## src/rtl/mem_region_mux.sv

```systemverilog
// mem_region_mux: region decoder, wait-state sequencer and read-return mux; optional per-region hit counters under MEM_REGION_MUX_PERF_EN
module mem_region_mux #(
  parameter int REGIONS = 4,
  parameter int DATA_W = 32,
  parameter logic [REGIONS*4-1:0] REGION_BASE = {4'hE, 4'h8, 4'h4, 4'h0},
  parameter logic [REGIONS*4-1:0] REGION_WAIT = {4'd3, 4'd1, 4'd0, 4'd0}
) (
  input  logic                       clock,
  input  logic                       reset_n,
  input  logic                       req,
  input  logic [31:0]                address,
  input  logic [DATA_W/8-1:0]        data_we,
  input  logic [DATA_W-1:0]          data_write,
  input  logic [REGIONS*DATA_W-1:0]  rdata_bus,
  output logic [REGIONS-1:0]         cs_n,
  output logic [DATA_W/8-1:0]        we_n,
  output logic [DATA_W-1:0]          data_o,
  output logic [DATA_W-1:0]          data_read,
  output logic                       stall,
  output logic                       err
`ifdef MEM_REGION_MUX_PERF_EN
  ,
  output logic [REGIONS*16-1:0]      hit_count
`endif
);
  localparam int IW = REGIONS > 1 ? $clog2(REGIONS) : 1;
  localparam logic [0:0] IDLE = 1'b0;
  localparam logic [0:0] WAIT = 1'b1;
  logic [0:0]    state;
  logic [3:0]    cnt;
  logic [3:0]    hit_w;
  logic [IW-1:0] idx_q;
  logic [IW-1:0] sel_q;
  logic [IW-1:0] hit_idx;
  logic [IW-1:0] cur_idx;
  logic          unm_q;
  logic          hit_any;
  logic          active;
  logic          done;
  logic          miss;
  // Address tag decode; scanning downwards lets the lowest matching region win
  always_comb begin
    hit_any = 1'b0;
    hit_idx = '0;
    hit_w = '0;
    for (int k = REGIONS - 1; k >= 0; k--)
      if (req && address[31:28] == REGION_BASE[4*k +: 4]) begin
        hit_any = 1'b1;
        hit_idx = IW'(k);
        hit_w = REGION_WAIT[4*k +: 4];
      end
  end
  // Strobes, stall and read-return mux; while in WAIT the latched region governs, not the address
  always_comb begin
    cur_idx = state == WAIT ? idx_q : hit_idx;
    active = reset_n && (state == WAIT || hit_any);
    done = active && (state == WAIT ? cnt == 4'd0 : hit_w == 4'd0);
    miss = reset_n && state == IDLE && req && !hit_any;
    stall = active && !done;
    we_n = done ? ~data_we : '1;
    cs_n = '1;
    for (int k = 0; k < REGIONS; k++)
      cs_n[k] = !(active && cur_idx == IW'(k));
    data_read = '0;
    for (int k = 0; k < REGIONS; k++)
      if (!unm_q && sel_q == IW'(k)) data_read = rdata_bus[DATA_W*k +: DATA_W];
  end
  // Wait-state FSM plus registered read select and unmapped flag
  always_ff @(posedge clock or negedge reset_n) begin
    if (!reset_n) begin
      state <= IDLE;
      cnt <= '0;
      idx_q <= '0;
      sel_q <= '0;
      unm_q <= 1'b0;
      err <= 1'b0;
    end else begin
      err <= miss;
      if (miss) unm_q <= 1'b1;
      if (done) begin
        sel_q <= cur_idx;
        unm_q <= 1'b0;
        state <= IDLE;
      end else if (state == WAIT) cnt <= cnt - 4'd1;
      else if (active) begin
        idx_q <= hit_idx;
        cnt <= hit_w - 4'd1;
        state <= WAIT;
      end
    end
  end
  assign data_o = data_write;
`ifdef MEM_REGION_MUX_PERF_EN
  logic [15:0] hits [REGIONS];
  for (genvar i = 0; i < REGIONS; i++) begin : g_perf
    // Saturating count of completed accesses for this region
    always_ff @(posedge clock or negedge reset_n) begin
      if (!reset_n) hits[i] <= '0;
      else if (done && cur_idx == IW'(i) && hits[i] != 16'hFFFF) hits[i] <= hits[i] + 16'd1;
    end
    assign hit_count[16*i +: 16] = hits[i];
  end
`endif
endmodule

```

## config.mk

```make
export PLATFORM = asap7
export DESIGN_NAME = mem_region_mux
export DESIGN_NICKNAME = d
export VERILOG_FILES = /design/src/rtl/mem_region_mux.sv
export SDC_FILE = /design/constraint.sdc
export NUM_CORES = 1
export LEC_CHECK = 0
export ABC_CLOCK_PERIOD_IN_PS = 330
export BUFFER_PORTS_ARGS = -buffer_cell BUFx2_ASAP7_75t_R
export CORE_ASPECT_RATIO = 0.8
export CORE_MARGIN = 2.5
export CORE_UTILIZATION = 30
export CORNER = TC
export DETAILED_ROUTE_END_ITERATION = 8
export GPL_TIMING_DRIVEN = 1
export HOLD_SLACK_MARGIN = 10.0
export PLACE_DENSITY = 0.75
export SLEW_MARGIN = 15
export SYNTH_ARGS = -nofsm -noshare
export SYNTH_HDL_FRONTEND = slang
export SYNTH_SLANG_ARGS = --single-unit
```

## constraint.sdc

```tcl
# times in ps, capacitances in fF
create_clock -name clock -period 330 [get_ports clock]
set_input_delay 33 -clock clock [delete_from_list [all_inputs] [get_ports clock]]
set_output_delay 33 -clock clock [all_outputs]
set_load 1 [all_outputs]
```

==> key figures, run 1 <==
Yosys
  – Most numerous cell in the Yosys netlist: BUFx2
  – Mean Syn Cell Area: 0.122 um^2
  – Ys flop type: DFFASRHQNx1
  – Yosys top cell by area: AO221x1
  – Synth warnings: 1
  – Post-synthesis sequential area ratio: 16.2%
  – Ys async rst share: 100%
  – Synth Register Bits: 11
  – Area contributors post-synth: AO221x1, DFFASRHQNx1, AO22x1
  – Distinct cells, synth: 38
  – Syn Inst Count: 212
  – Mapped cell area: 25.8 um^2
  – Synth top cells by count: BUFx2, AO221x1, AO22x1
  – Post-synth top area share: 17.5%

Placement
  – Input/output buffers: 180
  – Setup WS pre-CTS: 21.8 ps
  – RD Place Congestion: 0.549
  – Placed wire-length estimate: 1130 um

STA
  – RSZ-0062 raised after global routing: false
  – Fin crit share: 98.0%
  – Slew @ Worst Pin: 77.8 ps
  – Final Skew: 3.94 ps
  – Worst setup margin: 6.74 ps
  – Final hold violations: 0
  – Fin crit period: 323 ps
  – Slew Limit Fails: 0
  – Sum Neg Setup Slack: 0 ps
  – Max Clk Rate: 3090 MHz
  – Slew headroom: 75.7%
  – Final setup vio count: 0

Drt
  – Average vias per placed instance: 7.12
  – Routed WL: 1280 um
  – Drc violations: 0
  – DRT Pass-1 Iters: 4
  – Wire length per cell: 3.00 um
  – Via Count: 3046
  – ANT nets after route: 0
  – First DRT Iteration DRCs: 141

Global routing
  – GRT Total Usage: 6.99%
  – Grt total ovfl: 0
  – Largest net degree at the start of global routing: 32
  – Vias in the first global route: 2783
  – First-pass GRT wire length: 1770 um

Pwr
  – Leak pwr: 33.5 nW
  – Max VDD drop: 0.00306 V
  – Power Dens Cells: 8820 mW/mm^2

Cells and area
  – Final nets: 570
  – N_diodes: 0
  – FILL cells: 442
  – Share of layout cells above drive strength 1: 62.2%
  – Layout area overhead: 50.1%

Worst setup path
  – Worst path required time: 297 ps
  – Arr. time, crit path: 290 ps
  – Crit-path max FO: 4
  – Startpoint types: register
  – CP Class: reg2out
  – R2r setup slk: 61 ps
  – Crit end category: primary output

Run
  – Max-cap violations: 0

Clock tree
  – Clock root buffer: BUFx2
  – CTS tree: done
  – H-Tree Depth: 1
  – Clk sinks: 11
  – CTS Buf Count: 3
  – Worst skew pair latency: 41 ps
  – Worst-path clk slew: 24 ps
  – Max clock buf depth: 2

Die
  – Core Region: 80.8 um^2
  – Starting Density: 31.9%
  – I/O pins: 273
  – Die span in y: 13.3 um
  – Die Footprint: 204 um^2
  – FP Rows: 29
  – Die W: 15.4 um

Min path
  – Hold Crit Class: in2async

Run status
  – Run status: finished, final reports clean
## worst max-delay path, stage by stage (launching register included)
cell	delay (ps)
DFFASRHQNx1	63
INVx1	17
OR5x2	59
OA211x2	45
AND2x4	28
NAND2x2	13
BUFx2	20
## layer usage
metal	GRT usage [%]	vias up	routed length [um]
M1	-	1098	-
M2	13.0	1506	382
M3	11.0	300	456
M4	6.98	108	313
M5	3.45	32	115
M6	1.03	2	16
M7	0	-	0
## worst paths after layout
path / start / to / cells after the start
min in group clock: req / err / 2
worst max register to register: state / sel_q[1] / 6
max in group asynchronous: reset_n / cnt[2] / 2
worst min register to register: idx_q[0] / idx_q[0] / 1
worst min-delay path: reset_n / cnt[1] / 2
worst max-delay path: state / we_n[2] / 6
## what timing repair did
item / 4_1_cts / 5_1_grt
hold buffers: 1 / 0
setup buffers: 1 / 5
gates resized for setup: 0 / 1
setup endpoints to repair: 4 / 23
hold endpoints to repair: 11 / 0
pin swaps: 1 / 1
## cells in the final DEF, fill, tap and decap left out
cell         Yosys  layout
BUFx2           45     185
AO22x1          31      31
AO221x1         31      31
INVx1           14      14
DFFASRHQNx1     11      11
TIEHIx1          1      11
BUFx3            1      11
AND3x1           8       8
AO21x1           6       6
OA21x2           6       6
NAND2x2          5       5
NOR2x1           5       5
NAND2x1          5       5
OA211x2          4       4
AOI21x1          4       4
AND2x2           4       4
OR3x1            4       4
OR4x1            3       3
OR2x2            2       2
AO211x2          2       2
AND2x4           2       2
XOR2x1           1       1
OR5x2            1       1
NAND3x1          1       1
AND4x1           1       1
XOR2x2           1       1
OAI21x1          1       1
INVx4            1       1
XNOR2x2          1       1
AND5x2           1       1
AND5x1           1       1
AOI211x1         1       1
OA22x2           1       1
AO32x1           1       1
AO21x2           1       1
OA31x2           1       1
BUFx4f           0       1
## area by class of cell
| class | instances | area [um^2] | share of cell area, % |
|---|---|---|---|
| tie cells | 11 | 0.481 | 1.24 |
| inverters | 15 | 0.700 | 1.81 |
| well taps | 58 | 1.69 | 4.37 |
| clock buffers | 4 | 0.292 | 0.754 |
| multi-input cells | 136 | 17.1 | 44.1 |
| flip-flops and latches | 11 | 4.17 | 10.8 |
| repair buffers | 193 | 14.3 | 36.9 |
## per-stage QoR
step	hold WS [ps]	std cells	instance area [um^2]	utilization [%]	power [mW]
after floorplan	11.8	222	26.2	-	0.220
after global placement	44.2	417	37.8	46.8	0.304
after detailed placement	44.2	417	37.8	46.8	0.306
after CTS	11.5	423	38.2	47.3	0.332
after global routing	11.9	428	38.7	47.9	0.357
final	10.6	428	38.7	47.9	0.341
## kinds of logic (layout without fill, tap and decap cells)
logic type | after synthesis | count (layout) | share of synthesized area [%]
other | 1 | 11 | 0.170
DFF | 11 | 11 | 16.2
AOI/OAI and AO/OA | 90 | 90 | 46.6
buffers and inverters | 64 | 212 | 17.4
and+or+nand+nor | 43 | 43 | 17.8
xor gates and xnor gates | 3 | 3 | 1.92
## state kept, by name, summed over array words and instances, names as in the netlist
name	flops
sel_q	2
idx_q	2
cnt	4
unm_q	1
state	1
err	1
## report_power, final
group          internal (mW)  switching [mW]  total, mW  leakage, nW
clock network         0.0123          0.0139     0.0261        0.273
logic                  0.140           0.102      0.242         31.2
registers             0.0565          0.0162     0.0727         2.02
Note: power is estimated with default switching activity, not from simulation.
==> run 2, diff against run 1 <==
--- a/config.mk
+++ b/config.mk
@@ -5,7 +5,7 @@
 export SDC_FILE = /design/constraint.sdc
 export NUM_CORES = 1
 export LEC_CHECK = 0
-export ABC_CLOCK_PERIOD_IN_PS = 330
+export ABC_CLOCK_PERIOD_IN_PS = 410
 export BUFFER_PORTS_ARGS = -buffer_cell BUFx2_ASAP7_75t_R
 export CORE_ASPECT_RATIO = 0.8
 export CORE_MARGIN = 2.5
==> constraint.sdc (replaced) <==
# times in ps, capacitances in fF
create_clock -name clock -period 410 [get_ports clock]
set_input_delay 41 -clock clock [delete_from_list [all_inputs] [get_ports clock]]
set_output_delay 41 -clock clock [all_outputs]
set_load 1 [all_outputs]
==> run 2 against run 1 <==
Power shrank 23%; largest power group unchanged; final cell count shrank 1.9%; critical endpoint is now data_read[12]; critical path type unchanged; first-iteration DRC count grew 36%.
==> key figures, run 2 (synthesis gave the netlist of run 1 again) <==
Cells and area
  – Share of layout cells above drive strength 1: 61.3%
  – Most frequent cells in the layout: BUFx2, AO22x1, AO221x1
  – Layout area overhead: 47.5%
  – Commonest non-fill, non-tap cell in the layout: BUFx2
  – Final nets: 562
  – N_diodes: 0
  – Design Area, Final: 38.0 um^2
  – Top Registers: cnt x4, idx_q x2, sel_q x2
  – FILL cells: 427
  – Max reg flops: 4
  – Largest Register: cnt

Die
  – Die Footprint: 204 um^2
  – Core Region: 80.8 um^2
  – I/O pins: 273
  – Die span in y: 13.3 um
  – FP Rows: 29
  – Die W: 15.4 um
  – Starting Density: 31.9%

Global routing
  – Grt M2 use: 13.2%
  – First-pass GRT wire length: 1750 um
  – Grt total ovfl: 0
  – Largest net degree at the start of global routing: 32
  – GR Util M4: 6.69%
  – M3 Use GR: 10.3%
  – GRT Total Usage: 6.90%
  – GR peak layer: M2
  – Vias in the first global route: 2774

Drt
  – DRT Pass-1 Iters: 4
  – First DRT Iteration DRCs: 192
  – Routed WL: 1270 um
  – Drc violations: 0
  – ANT nets after route: 0
  – Wire length per cell: 3.01 um
  – Via Count: 2994
  – Average vias per placed instance: 7.13

Worst setup path
  – Crit-path cells: AND3x1 -> AO22x1 -> AO221x1 -> BUFx2
  – Crit end category: primary output
  – Worst path required time: 369 ps
  – Slowest CP cell: AND3x1
  – Max incr delay on CP: 101 ps
  – CP Class: reg2out
  – Startpoint types: register
  – Crit-path max FO: 31
  – Arr. time, crit path: 322 ps

Pwr
  – Leak pwr: 32.5 nW
  – Max VDD drop: 0.00253 V
  – Int Power: 160 uW
  – Sw power: 104 uW
  – Power Dens Cells: 6940 mW/mm^2
  – Combinational power share: 69.4%
  – Clock power share: 7.9%
  – Sw frac: 39.4%
  – Tot Pwr: 264 uW
  – Sequential share of power: 22.7%

STA
  – Slew @ Worst Pin: 172 ps
  – Slew Limit Fails: 0
  – Sum Neg Setup Slack: 0 ps
  – Final setup vio count: 0
  – RSZ-0062 raised after global routing: false
  – Final hold violations: 0
  – Fin crit share: 88.7%
  – Hold_ws: 19.3 ps
  – Fin crit period: 363 ps
  – Slew headroom: 46.3%
  – Max Clk Rate: 2750 MHz
  – Final Skew: 3.02 ps

Clock tree
  – H-Tree Depth: 1
  – Worst-path clk slew: 21 ps
  – Max clock buf depth: 2
  – CTS Buf Count: 3
  – CTS tree: done
  – Setup Buffers After CTS: 0
  – Clock root buffer: BUFx2
  – Worst skew pair latency: 41 ps
  – Clk sinks: 11

Min path
  – Hold Crit Class: in2async

Placement
  – Cell area after placement: 37.6 um^2
  – RD Place Congestion: 0.546
  – Input/output buffers: 180
  – Placed wire-length estimate: 1120 um

Run status
  – Run status: finished, final reports clean

Run
  – Max-cap violations: 0
## run 2: cell types whose count changed in the layout (fill, tap and decap cells not counted)
cell,before,now
BUFx3,11,3
BUFx4f,1,0
BUFx6f,0,1
## run 2: final timing paths
kind / from / to / slack (ps) / cells after the start
max: sel_q[0] / data_read[12] / 47 / 4
min reg2reg: idx_q[0] / idx_q[0] / 56 / 1
min in group clock: req / err / 25 / 2
min: reset_n / cnt[3] / 19 / 2
max in group asynchronous: reset_n / idx_q[1] / 368 / 2
max reg2reg: state / sel_q[1] / 155 / 5
## run 2: final cells by class
| cell class | instances | area (um^2) | area share [%] |
|---|---|---|---|
| timing repair buffer | 185 | 13.6 | 35.8 |
| tap | 58 | 1.69 | 4.45 |
| inverter | 15 | 0.700 | 1.84 |
| clock buffer | 4 | 0.292 | 0.767 |
| tie | 11 | 0.481 | 1.27 |
| sequential | 11 | 4.17 | 11.0 |
| multi-input combinational | 136 | 17.1 | 44.9 |
## run 2: critical path, delay by kind of cell (launching register included)
family | cells | cell delay [ps]
buf+inv | 1 | 21
compound gates | 2 | 74
flops | 1 | 79
simple gates | 1 | 101
## run 2: metrics by stage
| step | std cells | util (%) | setup slack (ps) |
|---|---|---|---|
| 2_1_floorplan | 222 | - | 122 |
| 3_3_place_gp | 415 | 46.6 | 87.9 |
| 3_5_place_dp | 415 | 46.6 | 86.3 |
| 4_1_cts | 420 | 47.1 | 50.6 |
| 5_1_grt | 420 | 47.1 | 36.4 |
| 6_report | 420 | 47.1 | 46.5 |
## run 2: timing repair
item | CTS | global route
gates resized for setup | 0 | 0
endpoints found under the hold margin | 11 | 0
hold buffers | 1 | 0
## run 2: routing by layer
metal	up-vias	wire [um]
M1	1082	-
M2	1450	381
M3	326	430
M4	102	314
M5	32	124
M6	2	16
M7	-	0
## run 2: power by group through the flow
stage / combinational, mW / sequential (mW) / clock [mW]
2_1_floorplan: 0.119 / 0.0585 / 0
3_3_place_gp: 0.183 / 0.0605 / 0
3_5_place_dp: 0.184 / 0.0609 / 0
4_1_cts: 0.185 / 0.0600 / 0.0209
5_1_grt: 0.192 / 0.0613 / 0.0221
6_report: 0.183 / 0.0599 / 0.0208
==> run 3, diff against run 2 <==
--- a/config.mk
+++ b/config.mk
@@ -7,7 +7,7 @@
 export LEC_CHECK = 0
 export ABC_CLOCK_PERIOD_IN_PS = 410
 export BUFFER_PORTS_ARGS = -buffer_cell BUFx2_ASAP7_75t_R
-export CORE_ASPECT_RATIO = 0.8
+export CORE_ASPECT_RATIO = 1.5
 export CORE_MARGIN = 2.5
 export CORE_UTILIZATION = 30
 export CORNER = TC
==> run 3 against run 2 <==
Sequential share of layout area decreased by 0.21 points; clock skew decreased by 1.2 ps; sequential power hardly changed; largest cell class unchanged; clock power up 27%; routed wire length fell by 1.9%; flip-flop and latch count did not move.
==> key figures, run 3 (synthesis gave the netlist of run 1 again) <==
Run status
  – Run status: finished, final reports clean

Cells and area
  – FILL cells: 440
  – Layout area overhead: 50.4%
  – Commonest non-fill, non-tap cell in the layout: BUFx2
  – Max reg flops: 4
  – Share of layout cells above drive strength 1: 61.3%
  – Top Registers: cnt x4, idx_q x2, sel_q x2
  – Most frequent cells in the layout: BUFx2, AO22x1, AO221x1
  – N_diodes: 0
  – Final nets: 562
  – Largest Register: cnt

Global routing
  – GRT Total Usage: 6.83%
  – Grt total ovfl: 0
  – First-pass GRT wire length: 1750 um
  – Largest net degree at the start of global routing: 32
  – Vias in the first global route: 2704

Worst setup path
  – Arr. time, crit path: 346 ps
  – Crit-path cells: INVx1 -> AND3x1 -> BUFx3 -> AO22x1 -> AO221x1 -> BUFx2
  – R2R Path Start: state
  – R2r setup slk: 155 ps
  – Startpoint types: register
  – Crit end category: primary output
  – Reg2Reg Depth: 5
  – Slowest CP cell: AND3x1
  – CP Class: reg2out
  – R2r endpoint: unm_q
  – Max incr delay on CP: 81 ps
  – Worst path required time: 369 ps
  – Crit-path max FO: 24

Clock tree
  – Worst-path clk slew: 16 ps
  – H-Tree Depth: 1
  – CTS resizes: 0
  – Worst skew pair latency: 48 ps
  – Max clock buf depth: 2
  – CTS Buf Count: 3
  – Clock root buffer: BUFx4
  – CTS tree: done
  – Clk sinks: 11

STA
  – RSZ-0062 raised after global routing: false
  – Hold_ws: 12.6 ps
  – Sum Neg Setup Slack: 0 ps
  – Final hold violations: 0
  – Max Clk Rate: 2580 MHz
  – Slew Limit Fails: 0
  – Fin crit period: 387 ps
  – Slew @ Worst Pin: 167 ps
  – Final Skew: 1.83 ps
  – Fin crit share: 94.4%
  – Final setup vio count: 0
  – Slew headroom: 47.8%

Min path
  – Hold Crit Class: in2async

Drt
  – ANT nets after route: 0
  – Routed WL: 1240 um
  – Drc violations: 0
  – DRT Pass-1 Iters: 4
  – WL M4: 330 um
  – First DRT Iteration DRCs: 111
  – DR top layer: M6
  – WL M2: 396 um
  – Average vias per placed instance: 6.79
  – Wire length per cell: 2.80 um
  – Via Count: 3014
  – Wire length on M3: 410 um

Die
  – Die Footprint: 205 um^2
  – Die span in y: 16.3 um
  – FP Rows: 41
  – I/O pins: 273
  – Die W: 12.6 um
  – Starting Density: 31.0%
  – Core Region: 83.1 um^2

Pwr
  – Int Power: 165 uW
  – Combinational power share: 67.7%
  – Sw frac: 38.2%
  – Power Dens Cells: 6900 mW/mm^2
  – Leak pwr: 32.5 nW
  – Sequential share of power: 22.4%
  – Max VDD drop: 0.00199 V
  – Sw power: 102 uW
  – Clock power share: 9.9%

Run
  – Max-cap violations: 0

Placement
  – RD Place Congestion: 0.552
  – Placed wire-length estimate: 1100 um
  – Input/output buffers: 180
-- run 3: cell types whose count changed in the layout (fill, tap and decap cells not counted) --
| cell | before | now |
|---|---|---|
| BUFx6f | 1 | 0 |
| BUFx2 | 185 | 182 |
| BUFx4 | 0 | 3 |
| BUFx3 | 3 | 4 |
-- run 3: final cells by class --
type | count | area, um^2 | area share (%)
Multi-Input combinational cell | 136 | 17.1 | 44.1
Timing Repair Buffer | 185 | 13.5 | 35.0
Sequential cell | 11 | 4.17 | 10.8
Tap cell | 82 | 2.39 | 6.17
Inverter | 15 | 0.700 | 1.81
Tie cell | 11 | 0.481 | 1.24
Clock buffer | 4 | 0.379 | 0.979
-- run 3: critical path: cells and delay by family (launching register included) --
| family | cells | cell delay, ps |
|---|---|---|
| buffers and inverters | 3 | 91 |
| AO/OA/AOI/OAI | 2 | 44 |
| AND/OR/NAND/NOR | 1 | 81 |
| flip-flops | 1 | 79 |
-- run 3: worst max path at each step --
stage,endpoint,start,depth (start not counted)
6_report,data_read[0],sel_q[0],6
5_1_grt,data_read[0],sel_q[0],6
4_1_cts,data_read[0],sel_q[0],6
3_5_place_dp,data_read[0],sel_q[0],6
3_3_place_gp,data_read[0],sel_q[0],6
2_1_floorplan,we_n[0],state,6
-- run 3: power by group through the flow --
| stage | sequential (mW) | combinational [mW] | clock (mW) |
|---|---|---|---|
| final | 0.0600 | 0.181 | 0.0265 |
| after global routing | 0.0611 | 0.191 | 0.0283 |
| after CTS | 0.0601 | 0.183 | 0.0266 |
| after detailed placement | 0.0608 | 0.183 | 0 |
| after global placement | 0.0604 | 0.181 | 0 |
| after floorplan | 0.0585 | 0.119 | 0 |
-- run 3: per-layer routing --
layer	vias up	global-route usage [%]
M1	1082	-
M6	0	0.579
M5	36	2.94
M7	-	0
M2	1505	13.1
M4	76	7.77
M3	315	10.2
-- run 3: through the flow --
stage	power (mW)	setup WS, ps	util [%]	instance area (um^2)	cells
2_1_floorplan	0.177	122	-	26.2	222
3_3_place_gp	0.241	79.9	46.1	38.3	439
3_5_place_dp	0.244	74.0	46.1	38.3	439
4_1_cts	0.270	21.1	46.6	38.7	444
5_1_grt	0.281	8.52	46.6	38.7	444
6_report	0.267	22.9	46.6	38.7	444
-- run 3: repair_timing --
item,in CTS,in global routing
setup buffers,0,0
hold buffers,1,0
hold endpoints to repair,11,0
